$ cat config.mk
export PLATFORM = asap7
export DESIGN_NAME = instr_fetch
export DESIGN_NICKNAME = d
export VERILOG_FILES = /design/src/rtl/instr_fetch.sv
export SDC_FILE = /design/constraint.sdc
export NUM_CORES = 1
export LEC_CHECK = 0
export BUFFER_PORTS_ARGS = -buffer_cell BUFx4_ASAP7_75t_R
export CAP_MARGIN = 40
export CORE_ASPECT_RATIO = 0.7
export CORE_MARGIN = 1
export CORE_UTILIZATION = 35
export CORNER = TC
export CTS_BUF_LIST = BUFx16f_ASAP7_75t_R
export CTS_CLUSTER_SIZE = 25
export DETAILED_ROUTE_END_ITERATION = 10
export GPL_ROUTABILITY_DRIVEN = 0
export SLEW_MARGIN = 0
export SYNTH_ARGS = -nofsm -noshare
export SYNTH_HDL_FRONTEND = slang
export SYNTH_SLANG_ARGS = --single-unit
$ cat constraint.sdc
# times in ps, capacitances in fF
create_clock -name clk -period 480 [get_ports clk]
set_input_delay 48 -clock clk [delete_from_list [all_inputs] [get_ports clk]]
set_output_delay 48 -clock clk [all_outputs]
set_load 1 [all_outputs]
$ cat src/rtl/instr_fetch.sv
// Instruction fetch/sequencer: loadable program memory plus a PC that issues one
// word at a time to the core and advances on the core's done handshake.
module instr_fetch #(
    parameter int          DEPTH     = 16,
    parameter int          ADDR_W    = 4,
    parameter logic [15:0] HALT_WORD = 16'h0000
) (
    input  logic              clk,
    input  logic              reset,
    input  logic              load_en,
    input  logic [ADDR_W-1:0] load_addr,
    input  logic [15:0]       load_data,
    input  logic              start,
    input  logic              core_done,
    output logic [15:0]       instruction,
    output logic              run,
    output logic [ADDR_W-1:0] pc,
    output logic              busy,
    output logic              halted
);

    localparam logic [ADDR_W-1:0] LAST_ADDR = ADDR_W'(DEPTH - 1);

    typedef enum logic [2:0] {
        S_IDLE,
        S_FETCH,
        S_ISSUE,
        S_WAIT,
        S_ADVANCE,
        S_HALTED
    } state_t;

    state_t            state_reg, state_next;
    logic [ADDR_W-1:0] pc_reg, pc_next;
    logic [15:0]       instruction_reg, instruction_next;
    logic              run_reg, run_next;
    logic              halted_reg, halted_next;

    logic [15:0]       mem [DEPTH];
    logic [15:0]       fetch_data_reg;
    logic              load_accept;

    // Program writes are only allowed while nothing is executing, so a write
    // can never collide with the FETCH read of the same word.
    assign load_accept = load_en && ((state_reg == S_IDLE) || (state_reg == S_HALTED));

    always_ff @(posedge clk) begin
        if (load_accept) begin
            mem[load_addr] <= load_data;
        end
        if (state_reg == S_FETCH) begin
            fetch_data_reg <= mem[pc_reg];
        end
    end

    always_ff @(posedge clk or posedge reset) begin
        if (reset) begin
            state_reg       <= S_IDLE;
            pc_reg          <= '0;
            instruction_reg <= '0;
            run_reg         <= 1'b0;
            halted_reg      <= 1'b0;
        end else begin
            state_reg       <= state_next;
            pc_reg          <= pc_next;
            instruction_reg <= instruction_next;
            run_reg         <= run_next;
            halted_reg      <= halted_next;
        end
    end

    always_comb begin
        state_next       = state_reg;
        pc_next          = pc_reg;
        instruction_next = instruction_reg;
        run_next         = run_reg;
        halted_next      = halted_reg;
        case (state_reg)
            S_IDLE, S_HALTED: begin
                if (start) begin
                    state_next  = S_FETCH;
                    pc_next     = '0;
                    halted_next = 1'b0;
                end
            end
            S_FETCH: begin
                state_next = S_ISSUE;
            end
            S_ISSUE: begin
                // The halt word is consumed here and never reaches the core.
                if (fetch_data_reg == HALT_WORD) begin
                    state_next  = S_HALTED;
                    halted_next = 1'b1;
                end else begin
                    instruction_next = fetch_data_reg;
                    run_next         = 1'b1;
                    state_next       = S_WAIT;
                end
            end
            S_WAIT: begin
                if (core_done) begin
                    run_next   = 1'b0;
                    state_next = S_ADVANCE;
                end
            end
            S_ADVANCE: begin
                if (pc_reg == LAST_ADDR) begin
                    state_next  = S_HALTED;
                    halted_next = 1'b1;
                end else begin
                    pc_next    = pc_reg + ADDR_W'(1);
                    state_next = S_FETCH;
                end
            end
            default: begin
                state_next = S_IDLE;
            end
        endcase
    end

    assign instruction = instruction_reg;
    assign run         = run_reg;
    assign pc          = pc_reg;
    assign halted      = halted_reg;
    assign busy        = (state_reg == S_FETCH) || (state_reg == S_ISSUE) ||
                         (state_reg == S_WAIT)  || (state_reg == S_ADVANCE);

endmodule

==> PnR_summary.wiki, run 1 <==
{| class="wikitable"
! Metric !! Value
|-
| CTS clock-pin slew for the worst setup and hold paths || 26 ps
|-
| Reported leakage power || 169 nW
|-
| Total design power || 3.45 mW
|-
| Pre-CTS WS || 87.9 ps
|-
| Starting Density || 35.2%
|-
| Total buffers and inverters traversed by the critical path || 1
|-
| Minimum clock period || 408 ps
|-
| Final count of negative-setup-slack endpoints || 0
|-
| Area growth from synthesis to layout || 5.03%
|-
| # nets final || 1,499
|-
| Total of hold buffers inserted after clock tree synthesis || 0
|-
| Root cell of the clock tree || BUFx16f_ASAP7_75t_R
|-
| Cell type with the highest aggregate area in the netlist || DFFHQNx1_ASAP7_75t_R
|-
| Boundary pin count || 48
|-
| CTS-repair resized insts || 0
|-
| Routed wire length per instance || 2.66 um
|-
| Layout filler cell count || 2,624
|-
| Final hold violation count || 0
|-
| Mean cell area of the mapped netlist || 0.132 um^2
|-
| Clock Skew || 7.37 ps
|-
| Post-CTS repair timing setup buffer count || 0
|-
| Total wirelength of the detailed-routed design || 4440 um
|-
| Vias in the first global route || 10,900
|-
| # port buffers || 47
|-
| Post-layout utilization of the core || 37.0%
|-
| Die footprint || 660 um^2
|-
| Standard cell with the maximum stage delay on the critical path || DFFASRHQNx1_ASAP7_75t_R
|-
| Top-count cell post-synth || DFFHQNx1_ASAP7_75t_R
|-
| Detailed-router iteration count before antenna repair || 7
|-
| Insertion delay to the later sink of the worst-skew pair || 74 ps
|-
| Measured slew at the worst slew-check pin || 326 ps
|-
| Most frequently used flop master after synthesis || DFFHQNx1_ASAP7_75t_R
|-
| Global-route wire length before repair || 6520 um
|-
| Tcrit/Tclk final || 84.9%
|-
| Sort of element at the start of the critical path || register
|-
| Placement Rows || 73
|-
| Post-DP HPWL || 2670 um
|-
| Deepest level of the CTS H-tree || 1
|-
| Synthesis warning total || 1
|-
| Overall fraction of global-route tracks in use || 7.84%
|-
| Fraction of final layout cells sized beyond drive strength 1 || 26.1%
|-
| Gate count of the mapped netlist || 1,487
|-
| Number of vias after detailed routing || 13,000
|-
| Most repeated library cell on the critical path || OA211x2_ASAP7_75t_R
|-
| Hold Startpoint || load_data[7]
|-
| Result of the run || complete, but fails checks
|-
| Hold Path Class || input pin to register
|-
| Diodes inserted || 0
|-
| Multi-input logic area || 93.1 um^2
|-
| Post-synthesis register bit count || 297
|-
| Netlist area before placement || 196 um^2
|-
| Worst-case clock buffer depth || 3
|-
| X dimension of the die || 30.3 um
|-
| Number of buffers created by CTS || 16
|-
| Power per cell area || 16,700 nW/um^2
|-
| Worst hold endpoint || mem[8][7]
|-
| Minimum setup slack in the final design || 72.5 ps
|-
| Footprint of the flip-flops and latches || 88.8 um^2
|-
| Worst relative slew slack || -1.95%
|-
| Remaining antenna violation count || 0
|-
| Fraction of registers with async set or reset after synthesis || 8.42%
|-
| Worst path cell trace || BUFx10, OR2x2, OA211x2, AOI211x1, OR4x1, OA211x2
|-
| Area share of the largest cell type after synthesis || 40.5%
|-
| Final design instance area without fill || 206 um^2
|-
| Pin count of the biggest net entering global routing || 105
|-
| Core region area || 557 um^2
|-
| Critical path data arrival time || 470 ps
|-
| Family with the most delay on the worst path || simple AND/OR/NAND/NOR gates
|-
| Grt ovf || 0
|-
| Critical Path Fanout Max || 104
|-
| Terminus of the critical flop-to-flop path || fetch_data_reg[5]
|-
| Post-detailed-placement cell area || 200 um^2
|-
| Req. time, crit path || 542 ps
|-
| Minimum setup slack among reg-to-reg paths || 72 ps
|-
| Setup TNS || 0 ps
|-
| Startpoint of the worst-slack reg-to-reg timing path || pc[0]
|-
| CTS tree || built
|-
| Number of maximum-capacitance constraint violations || 0
|-
| Number of remaining DRC errors || 0
|-
| Synth area leaders || DFFHQNx1_ASAP7_75t_R (40%), NAND2x1_ASAP7_75t_R (11%), AO21x1_ASAP7_75t_R (7.7%), OA211x2_ASAP7_75t_R (6.0%), OA21x2_ASAP7_75t_R (5.9%)
|-
| Number of distinct library cells after synthesis || 38
|-
| Maximum single-stage delay on the critical path || 76 ps
|-
| Type of destination of the critical path || register
|-
| Number of pins exceeding their max-slew limit in the final report || 14
|-
| Flip-flop count of the largest register, all copies and words added || 256
|-
| Overall die height || 21.8 um
|-
| Most instantiated cells after synthesis || DFFHQNx1_ASAP7_75t_R (272), NAND2x1_ASAP7_75t_R (237), AO21x1_ASAP7_75t_R (172), OA21x2_ASAP7_75t_R (114), NOR2x1_ASAP7_75t_R (110)
|-
| Worst supply voltage drop on vdd || 3950 uV
|-
| DRC marker count from the first detailed-route iteration || 323
|-
| Max Clk Rate || 2450 MHz
|-
| Post-DR vias/cell || 7.83
|-
| Critical path class || register to register
|-
| Sequential area share after synthesis || 45.3%
|-
| Unrepaired setup endpoints after global routing || false
|-
| Cell count of the worst hold path || 2
|-
| Failing checks || slew limit
|-
| Number of cells on the worst reg-to-reg path || 6
|-
| Clock net sink count || 297
|}
-- metal layers --
metal  vias to the layer above  wire length (um)  track usage [%]  share of wire, %
M1                        4932                 -                -                 -
M2                        7345              2120             21.9                48
M3                         721              1840             13.5                41
M4                          47               422             2.31               9.5
M5                           0                56            0.713               1.3
M6                           0                 0                0                 0
M7                           -                 0                0                 0
-- report_power, final --
part	switching [mW]	total [mW]	internal (mW)	leakage, nW
Clock	0.259	0.510	0.252	9.31
Combinational	0.605	1.36	0.756	94.2
Sequential	0.245	1.57	1.33	65.9
Total	1.11	3.45	2.34	169
-- cells by family (layout without fill, tap and decap cells) --
group | count (synthesis) | after routing | share of synthesized area [%]
AND/OR/NAND/NOR | 513 | 513 | 23.4
XOR/XNOR | 4 | 4 | 0.327
flip-flops | 297 | 297 | 45.3
other | 1 | 25 | 0.0223
buffers and inverters | 223 | 196 | 7.19
AO/OA/AOI/OAI | 449 | 449 | 23.8
-- stage by stage --
| step | instances | hold WS [ps] |
|---|---|---|
| floorplan | 1511 | 51.0 |
| global placement | 1639 | 52.4 |
| detailed placement | 1639 | 53.0 |
| CTS | 1667 | 17.1 |
| global route | 1667 | 17.6 |
| finish | 1667 | 17.7 |
-- cell type report --
class                           instances  share of cell area, %
Multi-Input combinational cell        966                   45.2
Tie cell                               25                  0.531
Clock buffer                           17                   2.65
Inverter                              102                   2.20
Clock inverter                         11                  0.326
Tap cell                              183                   2.59
Timing Repair Buffer                   66                   3.36
Sequential cell                       297                   43.1
-- worst max-delay path by stage --
stage	start	endpoint	slack, ps	depth (start not counted)
6_report	pc[0]	fetch_data_reg[5]	72	6
5_1_grt	state_reg[0]	mem[13][13]	67	6
2_1_floorplan	state_reg[0]	mem[12][11]	185	7
3_5_place_dp	state_reg[0]	mem[13][13]	88	5
3_3_place_gp	state_reg[0]	mem[13][13]	90	6
4_1_cts	state_reg[0]	mem[13][13]	83	6
-- cells in the final DEF (no fill, tap or decap), types with 40 or more instances in the layout --
| master | synthesis | final |
|---|---|---|
| DFFHQNx1_ASAP7_75t_R | 272 | 272 |
| NAND2x1_ASAP7_75t_R | 237 | 237 |
| AO21x1_ASAP7_75t_R | 172 | 172 |
| OA21x2_ASAP7_75t_R | 114 | 114 |
| NOR2x1_ASAP7_75t_R | 110 | 110 |
| INVx1_ASAP7_75t_R | 100 | 101 |
| OA211x2_ASAP7_75t_R | 101 | 101 |
| AND3x1_ASAP7_75t_R | 54 | 54 |
| BUFx4_ASAP7_75t_R | 0 | 47 |
| AND2x2_ASAP7_75t_R | 40 | 40 |
-- worst reg2reg max path, delay by kind of cell (launching register included) --
| family | cells | stage delay (ps) |
|---|---|---|
| buffers and inverters | 1 | 39 |
| and+or+nand+nor | 2 | 205 |
| AOI/OAI and AO/OA | 3 | 79 |
| DFF | 1 | 76 |
Power figures use the tool's default switching activity.
==> inputs of run 2 (changes only) <==
==> constraint.sdc (replaced) <==
# times in ps, capacitances in fF
create_clock -name clk -period 395 [get_ports clk]
set_input_delay 39.5 -clock clk [delete_from_list [all_inputs] [get_ports clk]]
set_output_delay 39.5 -clock clk [all_outputs]
set_load 1 [all_outputs]
==> run 2 against run 1 <==
- the run now ends clean
- die area stayed put
- first-iteration DRC count is 11% lower
- flip-flop and latch count stayed put
- critical endpoint is now mem[5][6]
- largest power group unchanged
==> PnR_summary.wiki, run 2 (synthesis gave the netlist of run 1 again) <==
{| class="wikitable"
! Metric !! Value
|-
| CTS-repair resized insts || 0 (unchanged)
|-
| # nets final || 1,519 (+1.3%)
|-
| Number of maximum-capacitance constraint violations || 0 (unchanged)
|-
| Type of destination of the critical path || register
|-
| Critical path data arrival time || 427 ps (-43 ps)
|-
| Core region area || 557 um^2 (unchanged)
|-
| Hold Path Class || input pin to register
|-
| Post-CTS repair timing setup buffer count || 0 (unchanged)
|-
| X dimension of the die || 30.3 um (unchanged)
|-
| Starting Density || 35.2% (unchanged)
|-
| Cell count of the worst hold path || 2 (unchanged)
|-
| Number of pins exceeding their max-slew limit in the final report || 0 (-14)
|-
| Number of vias after detailed routing || 13,200 (+0.87%)
|-
| Total design power || 4.20 mW (+22%)
|-
| CTS clock-pin slew for the worst setup and hold paths || 20 ps (-6 ps)
|-
| Measured slew at the worst slew-check pin || 224 ps (-102 ps)
|-
| Max Clk Rate || 2750 MHz (+12%)
|-
| Post-detailed-placement cell area || 202 um^2 (+1.1%)
|-
| Die footprint || 660 um^2 (unchanged)
|-
| Root cell of the clock tree || BUFx16f_ASAP7_75t_R
|-
| Req. time, crit path || 458 ps (-84 ps)
|-
| Clock net sink count || 297 (unchanged)
|-
| Overall die height || 21.8 um (unchanged)
|-
| Deepest level of the CTS H-tree || 1 (unchanged)
|-
| Flip-flop count of the largest register, all copies and words added || 256 (unchanged)
|-
| Worst-case clock buffer depth || 3 (unchanged)
|-
| Fraction of final layout cells sized beyond drive strength 1 || 27.1% (+0.95 points)
|-
| Total of hold buffers inserted after clock tree synthesis || 0 (unchanged)
|-
| Grt ovf || 0 (unchanged)
|-
| Diodes inserted || 0 (unchanged)
|-
| Setup TNS || 0 ps (unchanged)
|-
| Vias in the first global route || 11,200 (+3.3%)
|-
| Reported leakage power || 174 nW (+2.9%)
|-
| # port buffers || 47 (unchanged)
|-
| Unrepaired setup endpoints after global routing || false
|-
| Result of the run || completed
|-
| Layout filler cell count || 2,568 (-2.1%)
|-
| Minimum clock period || 364 ps (-43.9 ps)
|-
| Worst relative slew slack || 30.1% (+32 points)
|-
| Final hold violation count || 0 (unchanged)
|-
| Sort of element at the start of the critical path || register
|-
| Number of buffers created by CTS || 16 (unchanged)
|-
| Number of remaining DRC errors || 0 (unchanged)
|-
| Final design instance area without fill || 208 um^2 (+1.1%)
|-
| Number of cells on the worst reg-to-reg path || 6 (unchanged)
|-
| Detailed-router iteration count before antenna repair || 4 (-3)
|-
| Worst supply voltage drop on vdd || 6520 uV (+65%)
|-
| Pin count of the biggest net entering global routing || 58 (-45%)
|-
| Tcrit/Tclk final || 92.1% (+7.2 points)
|-
| Critical path class || register to register
|-
| Final count of negative-setup-slack endpoints || 0 (unchanged)
|-
| Insertion delay to the later sink of the worst-skew pair || 72 ps (-2 ps)
|-
| Commonest non-fill, non-tap cell in the layout || DFFHQNx1_ASAP7_75t_R
|-
| CTS tree || built
|-
| Remaining antenna violation count || 0 (unchanged)
|-
| DRC marker count from the first detailed-route iteration || 288 (-11%)
|-
| Minimum setup slack in the final design || 31.3 ps (-41.1 ps)
|-
| Post-DR vias/cell || 7.81 (-0.21%)
|-
| Most used cells in the layout excluding fill and tap cells || DFFHQNx1_ASAP7_75t_R (272), NAND2x1_ASAP7_75t_R (237), AO21x1_ASAP7_75t_R (172), OA21x2_ASAP7_75t_R (114), NOR2x1_ASAP7_75t_R (110)
|-
| Post-DP HPWL || 2840 um (+6.3%)
|-
| Pre-CTS WS || 48.7 ps (-39.2 ps)
|-
| Boundary pin count || 48 (unchanged)
|-
| Clock Skew || 7.54 ps (+0.166 ps)
|-
| Total wirelength of the detailed-routed design || 4480 um (+0.90%)
|-
| Placement Rows || 73 (unchanged)
|-
| Routed wire length per instance || 2.66 um (-0.18%)
|-
| Overall fraction of global-route tracks in use || 7.94% (+0.11 points)
|-
| Global-route wire length before repair || 6610 um (+1.3%)
|-
| Power per cell area || 20,200 nW/um^2 (+21%)
|-
| Area growth from synthesis to layout || 6.14%
|-
| Critical Path Fanout Max || 28 (-73%)
|}
==> run 2: changes by cell type in the layout (fill, tap and decap cells not counted) <==
cell                delta
BUFx6f_ASAP7_75t_R    +13
INVx1_ASAP7_75t_R      -1
BUFx3_ASAP7_75t_R      +9
INVx2_ASAP7_75t_R      -1
BUFx10_ASAP7_75t_R     -2
==> run 2: final timing paths <==
kind,startpoint,endpoint,slack (ps)
min in group asynchronous,reset,run,30
min reg2reg,mem[5][3],mem[5][3],53
max,state_reg[0],mem[5][6],31
max in group asynchronous,reset,instruction[5],323
max reg2reg,state_reg[0],mem[5][6],31
min,load_data[10],mem[8][10],10
==> run 2: layout make-up <==
class | instances | area, um^2 | share of cell area, %
clock buffers | 17 | 5.45 | 2.62
clock inverters | 9 | 0.569 | 0.273
inverters | 102 | 4.53 | 2.18
multi-input cells | 966 | 93.1 | 44.7
flip-flops and latches | 297 | 88.8 | 42.7
well taps | 183 | 5.34 | 2.56
tie cells | 25 | 1.09 | 0.526
repair buffers | 86 | 9.20 | 4.42
==> run 2: routing by layer <==
metal,share of wire (%),track usage (%),wire (um),vias to the layer above
M7,0,0,0,-
M6,0,0,0,0
M5,1.4,0.805,63,2
M4,9.4,1.92,419,51
M3,42,14.3,1900,747
M2,47,21.8,2100,7388
M1,-,-,-,4970
==> run 2: critical path, stage by stage (launching register included) <==
cell	delay [ps]
DFFASRHQNx1_ASAP7_75t_R	92
XNOR2x2_ASAP7_75t_R	47
AND5x2_ASAP7_75t_R	73
AND2x2_ASAP7_75t_R	45
BUFx6f_ASAP7_75t_R	33
NOR2x1_ASAP7_75t_R	20
AO21x1_ASAP7_75t_R	25
==> run 2: report_power, final <==
part	internal, mW	switching (mW)	total [mW]
Clock	0.305	0.311	0.616
Sequential	1.62	0.300	1.92
Combinational	0.928	0.743	1.67
Total	2.85	1.35	4.20
==> run 2: metrics by stage <==
| step | utilization [%] | hold WS [ps] | std cells |
|---|---|---|---|
| 2_1_floorplan | - | 47.0 | 1511 |
| 3_3_place_gp | 36.3 | 52.7 | 1659 |
| 3_5_place_dp | 36.3 | 52.9 | 1659 |
| 4_1_cts | 37.4 | 9.70 | 1685 |
| 5_1_grt | 37.4 | 5.88 | 1685 |
| 6_report | 37.4 | 9.89 | 1685 |
==> inputs of run 3 (changes only) <==
--- a/config.mk
+++ b/config.mk
@@ -5,7 +5,7 @@
 export SDC_FILE = /design/constraint.sdc
 export NUM_CORES = 1
 export LEC_CHECK = 0
-export BUFFER_PORTS_ARGS = -buffer_cell BUFx4_ASAP7_75t_R
+export BUFFER_PORTS_ARGS = -buffer_cell BUFx2_ASAP7_75t_R
 export CAP_MARGIN = 40
 export CORE_ASPECT_RATIO = 0.7
 export CORE_MARGIN = 1
==> run 3 against run 2 <==
- the run now ends with setup timing unresolved
- first-iteration DRC count rose by 24%
- via count fell by 0.52%
- register-to-register slack got worse by 37 ps
- cell count rose by 0.53%
- clock power rose by 3%
- design area fell by 0.15%
- critical path type unchanged
- largest cell class unchanged
==> PnR_summary.wiki, run 3 (synthesis gave the netlist of run 1 again) <==
{| class="wikitable"
! Metric !! Value
|-
| Post-DR vias/cell || 7.73 (-1.1%)
|-
| CTS clock-pin slew for the worst setup and hold paths || 26 ps (+6 ps)
|-
| Post-CTS repair timing setup buffer count || 0 (unchanged)
|-
| Most used cells in the layout excluding fill and tap cells || DFFHQNx1_ASAP7_75t_R (272), NAND2x1_ASAP7_75t_R (237), AO21x1_ASAP7_75t_R (172), OA21x2_ASAP7_75t_R (114), NOR2x1_ASAP7_75t_R (110)
|-
| Standard cell with the maximum stage delay on the critical path || DFFASRHQNx1_ASAP7_75t_R
|-
| Fraction of final layout cells sized beyond drive strength 1 || 27.4% (+0.30 points)
|-
| Minimum clock period || 401 ps (+37.1 ps)
|-
| Total of hold buffers inserted after clock tree synthesis || 0 (unchanged)
|-
| # port buffers || 47 (unchanged)
|-
| Placement Rows || 73 (unchanged)
|-
| CTS-repair resized insts || 0 (unchanged)
|-
| Measured slew at the worst slew-check pin || 308 ps (+84.5 ps)
|-
| Overall die height || 21.8 um (unchanged)
|-
| Reported leakage power || 174 nW (-0.46%)
|-
| Total wirelength of the detailed-routed design || 4480 um (-0.11%)
|-
| Req. time, crit path || 458 ps (about the same)
|-
| Post-layout utilization of the core || 37.3% (-0.058 points)
|-
| Unrepaired setup endpoints after global routing || false
|-
| Post-detailed-placement cell area || 201 um^2 (-0.32%)
|-
| Routed wire length per instance || 2.64 um (-0.64%)
|-
| Deepest level of the CTS H-tree || 1 (unchanged)
|-
| Most repeated library cell on the critical path || OA211x2_ASAP7_75t_R
|-
| Final hold violation count || 0 (unchanged)
|-
| Root cell of the clock tree || BUFx16f_ASAP7_75t_R
|-
| Boundary pin count || 48 (unchanged)
|-
| Post-DP HPWL || 2870 um (+0.99%)
|-
| Core region area || 557 um^2 (unchanged)
|-
| Clock net sink count || 297 (unchanged)
|-
| Minimum setup slack among reg-to-reg paths || -6 ps (-37 ps)
|-
| Starting Density || 35.2% (unchanged)
|-
| Critical path data arrival time || 463 ps (+36 ps)
|-
| Type of destination of the critical path || register
|-
| Number of maximum-capacitance constraint violations || 0 (unchanged)
|-
| Minimum setup slack in the final design || -5.74 ps (-37.1 ps)
|-
| M4 Resource Use GR || 1.69% (-0.23 points)
|-
| Remaining antenna violation count || 0 (unchanged)
|-
| Number of remaining DRC errors || 0 (unchanged)
|-
| Number of buffers created by CTS || 16 (unchanged)
|-
| Number of pins exceeding their max-slew limit in the final report || 0 (unchanged)
|-
| M3 demand-to-capacity share in global routing || 13.7% (-0.56 points)
|-
| Vias in the first global route || 11,200 (-0.54%)
|-
| Grt ovf || 0 (unchanged)
|-
| CTS tree || built
|-
| Sort of element at the start of the critical path || register
|-
| Layout filler cell count || 2,701 (+5.2%)
|-
| Hold Path Class || input pin to asynchronous set/reset pin
|-
| Pin count of the biggest net entering global routing || 108 (+86%)
|-
| Worst supply voltage drop on vdd || 5360 uV (-18%)
|-
| Global-route wire length before repair || 6590 um (-0.24%)
|-
| Failing checks || setup timing
|-
| Area growth from synthesis to layout || 5.98%
|-
| # nets final || 1,526 (+0.46%)
|-
| DRC marker count from the first detailed-route iteration || 356 (+24%)
|-
| Max Clk Rate || 2500 MHz (-9.3%)
|-
| Insertion delay to the later sink of the worst-skew pair || 74 ps (+2 ps)
|-
| Global routing M2 resource utilization || 22.5% (+0.70 points)
|-
| Final design instance area without fill || 208 um^2 (-0.15%)
|-
| Number of vias after detailed routing || 13,100 (-0.52%)
|-
| Clock Skew || 8.85 ps (+1.31 ps)
|-
| Maximum single-stage delay on the critical path || 75 ps (-17 ps)
|-
| Result of the run || complete, but fails checks
|-
| Flip-flop count of the largest register, all copies and words added || 256 (unchanged)
|-
| Critical Path Fanout Max || 107 (+280%)
|-
| X dimension of the die || 30.3 um (unchanged)
|-
| Pre-CTS WS || 48.7 ps (-0.0515 ps)
|-
| Diodes inserted || 0 (unchanged)
|-
| Power per cell area || 20,300 nW/um^2 (+0.28%)
|-
| Tcrit/Tclk final || 101% (+9.4 points)
|-
| Overall fraction of global-route tracks in use || 7.91% (-0.035 points)
|-
| Die footprint || 660 um^2 (unchanged)
|-
| Worst path cell trace || BUFx24, OR2x2, OA211x2, AOI211x1, OR4x1, OA211x2
|-
| Commonest non-fill, non-tap cell in the layout || DFFHQNx1_ASAP7_75t_R
|-
| Critical path class || register to register
|-
| Busiest layer in global routing || M2
|-
| Final count of negative-setup-slack endpoints || 1 (+1)
|-
| Worst-case clock buffer depth || 3 (unchanged)
|-
| Worst relative slew slack || 3.69% (-26 points)
|-
| Detailed-router iteration count before antenna repair || 4 (unchanged)
|}
## run 3: per-layer routing
metal / wire (um) / up-vias
M1: - / 4986
M7: 0 / -
M5: 63 / 0
M4: 415 / 43
M6: 0 / 0
M2: 2140 / 7356
M3: 1860 / 704
## run 3: layout make-up
type	instances	area, um^2	area share (%)
clock inverter	10	0.569	0.274
inverter	102	4.53	2.18
clock buffer	18	5.77	2.78
timing repair buffer	93	8.56	4.12
tie	25	1.09	0.526
tap	183	5.34	2.57
sequential	297	88.8	42.7
multi-input combinational	966	93.1	44.8
## run 3: path summary, 6_finish.rpt
path | cells past startpoint | start | to
worst max register to register | 6 | pc[0] | fetch_data_reg[6]
worst min-delay path | 2 | reset | run
worst min register to register | 1 | mem[5][7] | mem[5][7]
max in group asynchronous | 2 | reset | instruction[2]
worst max-delay path | 6 | pc[0] | fetch_data_reg[6]
min in group clk | 2 | load_data[5] | mem[14][5]
## run 3: power by group
group | internal, mW | switching [mW]
sequential | 1.61 | 0.290
clock | 0.321 | 0.312
combinational | 0.920 | 0.749
total | 2.86 | 1.35
## run 3: metrics by stage
step	cells	setup TNS, ps	hold WS, ps	total power [mW]
final	1694	-5.74	14.4	4.21
after detailed placement	1666	0	52.9	3.59
after global routing	1694	0	13.1	4.34
after global placement	1666	0	52.2	3.59
after CTS	1694	0	12.1	4.21
after floorplan	1511	0	47.0	3.37
## run 3: worst max-delay path, delay by kind of cell, from the launching register on
kind,cells,cell delay [ps]
buffers and inverters,1,37
flip-flops,1,75
AND/OR/NAND/NOR,2,108
AO/OA/AOI/OAI,3,83
